### src/rtl/per_mem_ctrl.sv
`default_nettype none
//------------------------------------------------------------------------------
// Module   : per_mem_ctrl
// Brief    : XSimBus word memory with byte enables, registered read, range
//            check, sticky write-lock and post-reset zero fill.
// Revision : 1.0
//------------------------------------------------------------------------------
module per_mem_ctrl #(
  parameter int DATA_W     = 32,
  parameter int ADDR_W     = 10,
  parameter int DEPTH_LOG2 = 6,
  parameter bit CLEAR_EN   = 1'b1
) (
  input  logic                clk,
  input  logic                rst,
  input  logic                sel_in,
  input  logic                req_in,
  input  logic                rw_in,
  input  logic [ADDR_W-1:0]   addr_in,
  input  logic [DATA_W-1:0]   wdata_in,
  input  logic [DATA_W/8-1:0] be_in,
  input  logic                lock_in,
  output logic                ready_out,
  output logic                ack_out,
  output logic [DATA_W-1:0]   rdata_out,
  output logic                err_out,
  output logic                locked_out
);

  localparam int NB    = DATA_W / 8;
  localparam int DEPTH = 1 << DEPTH_LOG2;

  typedef enum logic [0:0] {
    S_CLEAR = 1'b0,
    S_RUN   = 1'b1
  } state_t;

  state_t                state_q, state_d;
  logic [DEPTH_LOG2-1:0] clr_cnt_q, clr_cnt_d;
  logic                  ack_q;
  logic                  err_q;
  logic [DATA_W-1:0]     rdata_q;
  logic                  locked_q;
  logic [DATA_W-1:0]     mem_q [DEPTH];

  logic                  accept;
  logic                  oor;
  logic                  wr_en;
  logic                  clr_we;
  logic [DEPTH_LOG2-1:0] idx;
  logic                  unused_addr_lsbs;

  assign unused_addr_lsbs = ^addr_in[1:0];
  assign idx              = addr_in[DEPTH_LOG2+1:2];

  generate
    if (DEPTH_LOG2 + 2 < ADDR_W) begin : g_range_chk
      assign oor = |addr_in[ADDR_W-1:DEPTH_LOG2+2];
    end else begin : g_no_range_chk
      assign oor = 1'b0;
    end
  endgenerate

  // rst gates ready so nothing is accepted on a reset edge
  assign ready_out = (state_q == S_RUN) && !rst;
  assign accept    = sel_in && req_in && ready_out;
  assign wr_en     = accept && !rw_in && !oor && !locked_q;
  assign clr_we    = (state_q == S_CLEAR) && !rst;

  always_ff @(posedge clk) begin
    if (rst) begin
      state_q   <= CLEAR_EN ? S_CLEAR : S_RUN;
      clr_cnt_q <= '0;
    end else begin
      state_q   <= state_d;
      clr_cnt_q <= clr_cnt_d;
    end
  end

  always_comb begin
    state_d   = state_q;
    clr_cnt_d = clr_cnt_q;
    if (state_q == S_CLEAR) begin
      clr_cnt_d = clr_cnt_q + 1'b1;
      if (clr_cnt_q == {DEPTH_LOG2{1'b1}}) begin
        state_d = S_RUN;
      end
    end
  end

  always_ff @(posedge clk) begin
    if (rst) begin
      ack_q    <= 1'b0;
      err_q    <= 1'b0;
      rdata_q  <= '0;
      locked_q <= 1'b0;
    end else begin
      ack_q    <= accept;
      err_q    <= accept && (oor || (!rw_in && locked_q));
      rdata_q  <= (accept && rw_in && !oor) ? mem_q[idx] : '0;
      locked_q <= locked_q || lock_in;
    end
  end

  always_ff @(posedge clk) begin
    if (clr_we) begin
      mem_q[clr_cnt_q] <= '0;
    end else if (wr_en) begin
      for (int i = 0; i < NB; i++) begin
        if (be_in[i]) begin
          mem_q[idx][8*i +: 8] <= wdata_in[8*i +: 8];
        end
      end
    end
  end

  assign ack_out    = ack_q;
  assign err_out    = err_q;
  assign rdata_out  = rdata_q;
  assign locked_out = locked_q;

endmodule
`default_nettype wire

### config.mk
export PLATFORM = ihp-sg13g2
export DESIGN_NAME = per_mem_ctrl
export DESIGN_NICKNAME = d
export VERILOG_FILES = /design/src/rtl/per_mem_ctrl.sv
export SDC_FILE = /design/constraint.sdc
export NUM_CORES = 2
export LEC_CHECK = 0
export ABC_AREA = 1
export BUFFER_PORTS_ARGS = -buffer_cell sg13g2_buf_4
export CAP_MARGIN = 20
export CORE_MARGIN = 18
export CORE_UTILIZATION = 50
export DETAILED_ROUTE_END_ITERATION = 8
export PLACE_DENSITY = 0.69
export SYNTH_ARGS = -nofsm -noshare
export SYNTH_HDL_FRONTEND = slang
export SYNTH_SLANG_ARGS = --single-unit
### constraint.sdc
create_clock -name clk -period 3.23 [get_ports clk]
set_input_delay 0.646 -clock clk [delete_from_list [all_inputs] [get_ports clk]]
set_output_delay 0.646 -clock clk [all_outputs]
set_load 0.02 [all_outputs]
# After elaboration in Yosys (flattened, before gate mapping)

Memory sizes are Yosys's and may differ from the RTL's. A register that Yosys moved wholly into a read port is not among the register bits.
Index checks and enable logic that the tools add are counted.

Add/sub/neg operators: 1
$mul: 0
Divide/modulo/power cells: 0
$lt $le $gt $ge: 0
Eq/ne operators: 1
Shifts and indexed selects: 0
Multiplexer cells: 23
Bitwise logic cells: 2
Reductions and logical operators: 20

Operators with widths:

| kind                | count |
|---|---|
| $mux 32             | 1 |
| $reduce_or 32->1    | 1 |
| $mux 1              | 20 |
| $logic_and 1x1->1   | 11 |
| $add 6x1->6 const B | 1 |
| $eq 6x6->1 const B  | 1 |
| $mux 6              | 1 |
| $logic_not 1->1     | 4 |
| $mux 4              | 1 |
| $reduce_or 2->1     | 2 |
| $logic_or 1x1->1    | 2 |
| $not 1->1           | 2 |

Register bits after elaboration: 10
Bits in latches: 0
Bits in writable memories: 2,048
Bits in read-only memories: 0
Input port bits: 52
Output and inout bits: 36
Word-level logic and storage cells: 53
Memories: 1

Memories:

| memory | words | width | read ports | clocked after Yosys merged registers in | wr ports | line | RTL |
|---|---|---|---|---|---|---|---|
| mem_q  | 64    | 32    | 1          | 1                                       | 1        | 44   | `logic [DATA_W-1:0] mem_q [DEPTH];` |

# Logic depth before layout (Yosys ltp)

Word-level depth: 11
Gate-level depth with buffers: 21
Depth with buffers taken out: 13

# Worst setup path after synthesis

No wires, ideal clock.

Path kind: input to register
Start: input port rst
End: memory mem_q[8][15]
Setup time: 118 ps
Data arrival time: 2,072 ps
Data required time: 3,112 ps
Setup slack: 1,040 ps
Cell stages on the path: 19
Path buffers: 8
Cells stage by stage: buf_8 > nor2_2 > nand2b_2 > nor2_2 > buf_8 > o21ai_1 > buf_4 > nand2_2 > buf_16 > nand2_2 > nand2_2 > buf_8 > nand3_1 > buf_4 > nor2_2 > buf_8 > buf_16 > nand3_1 > nand2_2

Cells in the longest elaborated chain, start to end: 11
Elaborated cells on any way between the ends: 25
Those cells by class: mux: 17; reduce/logical: 8

RTL lines:

| item                                      | line | RTL |
|---|---|---|
| from (decl)                               | 15   | `input logic rst,` |
| $logic_not 1->1 (*)                       | 65   | `assign ready_out = (state_q == S_RUN) && !rst;` |
| $logic_and 1x1->1 (*)                     | 65   |  |
| named net ready_out                       | 23   | `output logic ready_out,` |
| $logic_and 1x1->1 (*)                     | 66   | `assign accept = sel_in && req_in && ready_out;` |
| $logic_and 1x1->1 (*) (3 in series)       | 67   | `assign wr_en = accept && !rw_in && !oor && !locked_q;` |
| $mux 1                                    | 108  | `end else if (wr_en) begin` |
| $mux 1                                    | 106  | `if (clr_we) begin` |
| $mux 1 (implied by the code)              | 111  | `mem_q[idx][8*i +: 8] <= wdata_in[8*i +: 8];` |
| $reduce_or 32->1 (no line)                | n/a  |  |
| $mux 32 (no line) (tied with other cells) | n/a  |  |
| to (decl)                                 | 44   |  |

Mark *: on every way through the listed nets, which the timed path passes. The rest lies on a longest branch.

# Final worst setup path

Start: register state_q
End: memory mem_q[34][25]

Cells in the longest elaborated chain, start to end: 10
Elaborated cells on any way between the ends: 25
Those cells by class: mux: 17; bitwise: 1; reduce/logical: 7

RTL lines:

| item                                      | line | RTL |
|---|---|---|
| from (decl)                               | 38   | `state_t state_q, state_d;` |
| from (signal assigned)                    | 72   | `state_q <= CLEAR_EN ? S_CLEAR : S_RUN;` |
| from (signal assigned)                    | 75   | `state_q <= state_d;` |
| $logic_and 1x1->1                         | 65   |  |
| $logic_and 1x1->1                         | 66   |  |
| $logic_and 1x1->1 (3 in series)           | 67   |  |
| $mux 1                                    | 108  |  |
| $mux 1                                    | 106  |  |
| $mux 1 (implied by the code)              | 111  |  |
| $reduce_or 32->1 (no line)                | n/a  |  |
| $mux 32 (no line) (tied with other cells) | n/a  |  |

Several ways; a longest one is shown, not always the timed one.

==> impl_metrics.ini <==
[placement]
pre_cts_ws_ns = 0.0260
dpl.hpwl_mm = 427
place.gp.congestion = 0.539
io_buffers = 85

[drt]
drcViolationCount = 0
dr_wl_metal4_mm = 36.6
wire_per_inst_um = 31.5
via_per_inst = 5.94
top_layer_used = Metal5
num_vias = 105000
metal2Wirelength_mm = 267
drtAntennaViolNets = 0
drt_iter0_drc = 7381
drt_pass1_iterations = 6
finalWirelength_mm = 556
wl_metal3_mm = 251

[cts]
cts_resized = 0
cts_hold_buffers = 0
clock_latency_ns = 0.48
cts_setup_buffers = 0
cts.sink_count = 2090
cts_tree = built
h-tree-depth = 6
numCtsBuffers = 343
clk_pin_slew_worst_paths_ns = 0.03
clockBufferDepth = 4
cts-root-buf = buf_16

[die]
num_rows = 179
tap_cells = 0
start_util_pct = 50.2
io_pins = 88
die_area_um2 = 511000
die_height_um = 715
die_w_um = 715
core_um2 = 459000

[sta]
setup_violations = 0
fin_ws_ns = 0.238
min_period_ns = 2.99
max_clock_freq_mhz = 334
rsz0062_at_grt = false
maxSlewViolCount = 0
hold_viol_final = 0
drv_fanout = 1
tightestPinTransition_ns = 1.11
setup_tns_ns = 0
fin_crit_sh_pct = 92.6
holdWs_ns = 0.281
fin_skew_ns = 0.0227
relSlewSlack_pct = 55.8

[finish]
nets = 17700
final_cell_mix = 3,822 x nand2_2, 3,047 x nand3_1, 2,090 x dfrbpq_1, 2,090 x tiehi, 1,660 x buf_1
areaGrowthSynthToFinish_pct = 11.6
fin_util_pct = 56.0
fill_cells = 25300
layout_commonest_cell = nand2_2
drive_gt1_share_pct = 28.6

[power]
ir_drop_uv = 12900
intPower_w = 0.0521
power-per-cell-area_nw_per_um2 = 244
leakage_nw = 14100
power_frac_comb_pct = 4.4
p_seq_share_pct = 56.0
power_w = 0.0627
p_clk_share_pct = 39.6
switching_power_w = 0.0105
p_sw_share_pct = 16.8

[logic_synthesis]
yosysTopAreaCellShare_pct = 44.4
syn_inst = 14400
synth_area_per_cell_um2 = 16.1
ys_ff_latch = 2090
synth_area_leaders = dfrbpq_1 44%, nand2_2 18%, nand3_1 12%
synth-seq-area-share_pct = 44.4
synth_top_cell_by_area = dfrbpq_1
yosys_warnings = 1
synth_cell_types = 28
synth_area_um2 = 230000

[worst_hold_path]
hold_path.startpoint = mem_q[26][26]
min_to = mem_q[26][26]
hold_path_class = reg2reg
holdPathStages = 2

[critical_path]
worstSetupPathType = reg2reg
cp.required_ns = 3.58
cp-start-kind = flop
end_kind = flop
rr_startpoint = state_q
path_max_fanout = 8
r2r_slack_ns = 0.24
worst-endpoint-arrival_ns = 3.34
r2r_end = mem_q[34][25]
ff2ff_path_depth = 14

[grt]
grt_max_degree = 17
antenna_found_initial = 8
grt_pass1_wl_mm = 808
overflow = 0
grt_pass1_vias = 104000
grt.total_usage_pct = 13.6

[run_status]
status = finished, violations left
violations = fanout limit

[job]
max_cap_violations = 0
[synthesized netlist by cell type (all sizes together)]
cell type and n:
a21o 99, a21oi 934, a221oi 4, a22oi 36, and2 5, and3 7
buf 1601, dfrbpq 2090, inv 640, mux2 6, nand2 4405, nand2b 354
nand3 3047, nand3b 31, nor2 190, nor2b 87, nor3 37, o21ai 776
tiehi 1
[per-stage QoR]
stage,cells,cell area (um^2)
after detailed placement,17300,241000
after global placement,17300,241000
after global routing,17600,257000
after floorplan,16400,246000
final,17600,257000
after CTS,17600,257000
[cells by family after synthesis]
family	share of synthesized area [%]
DFF	44.4
buffers and inverters	13.3
muxes	0.0472
and+or+nand+nor	34.7
other	0.00315
AOI/OAI and AO/OA	7.47
[power groups by stage]
stage          clock, W  combinational, W  sequential [W]
4_1_cts          0.0247           0.00269          0.0351
3_5_place_dp          0           0.00267          0.0354
3_3_place_gp          0           0.00266          0.0354
2_1_floorplan         0           0.00173          0.0354
5_1_grt          0.0257           0.00303          0.0351
6_report         0.0248           0.00278          0.0351
[sequential cells by signal, indices dropped and copies added (netlist names)]
register,flops
err_out,1
mem_q,2048
ack_out,1
locked_out,1
state_q,1
clr_cnt_q,6
rdata_out,32
[cell type report]
cell class / instances / area [um^2] / area share, %
Antenna cell: 5 / 27.2 / 0.0106
Clock buffer: 362 / 16400 / 6.39
Inverter: 640 / 3500 / 1.36
Multi-Input combinational cell: 10000 / 97400 / 37.9
Sequential cell: 2090 / 102000 / 39.8
Tie cell: 2090 / 15200 / 5.90
Timing Repair Buffer: 2434 / 22300 / 8.66
[worst max-delay path, cell delays in order (launching register included)]
cell      delay, ns
dfrbpq_1       0.32
inv_8          0.07
nor2_2         0.08
nand2b_2       0.08
nor2_2         0.19
o21ai_1        0.17
buf_1          0.17
nand3_1        0.07
nand2_1        0.32
nor2_2         0.17
nand2_2        0.20
nor2_2         0.58
buf_4          0.29
nand3_1        0.10
nand2_2        0.05
[layer usage]
metal | GRT usage, % | vias to the layer above
Metal1 | - | 52800
Metal2 | 31.5 | 48100
Metal3 | 22.4 | 3769
Metal4 | 1.21 | 62
Metal5 | 0.0542 | -
[how the worst max path moves through the flow]
stage | from | endpoint | slack, ns | cells past startpoint
3_3_place_gp | addr_in[4] | rdata_out[6] | 0.03 | 14
5_1_grt | state_q | mem_q[34][10] | 0.15 | 14
6_report | state_q | mem_q[34][25] | 0.24 | 14
2_1_floorplan | rst | mem_q[8][15] | 1.04 | 19
3_5_place_dp | addr_in[8] | mem_q[34][24] | 0.03 | 14
4_1_cts | state_q | mem_q[34][10] | 0.37 | 14
No activity file was read; power rests on OpenSTA's default activity.
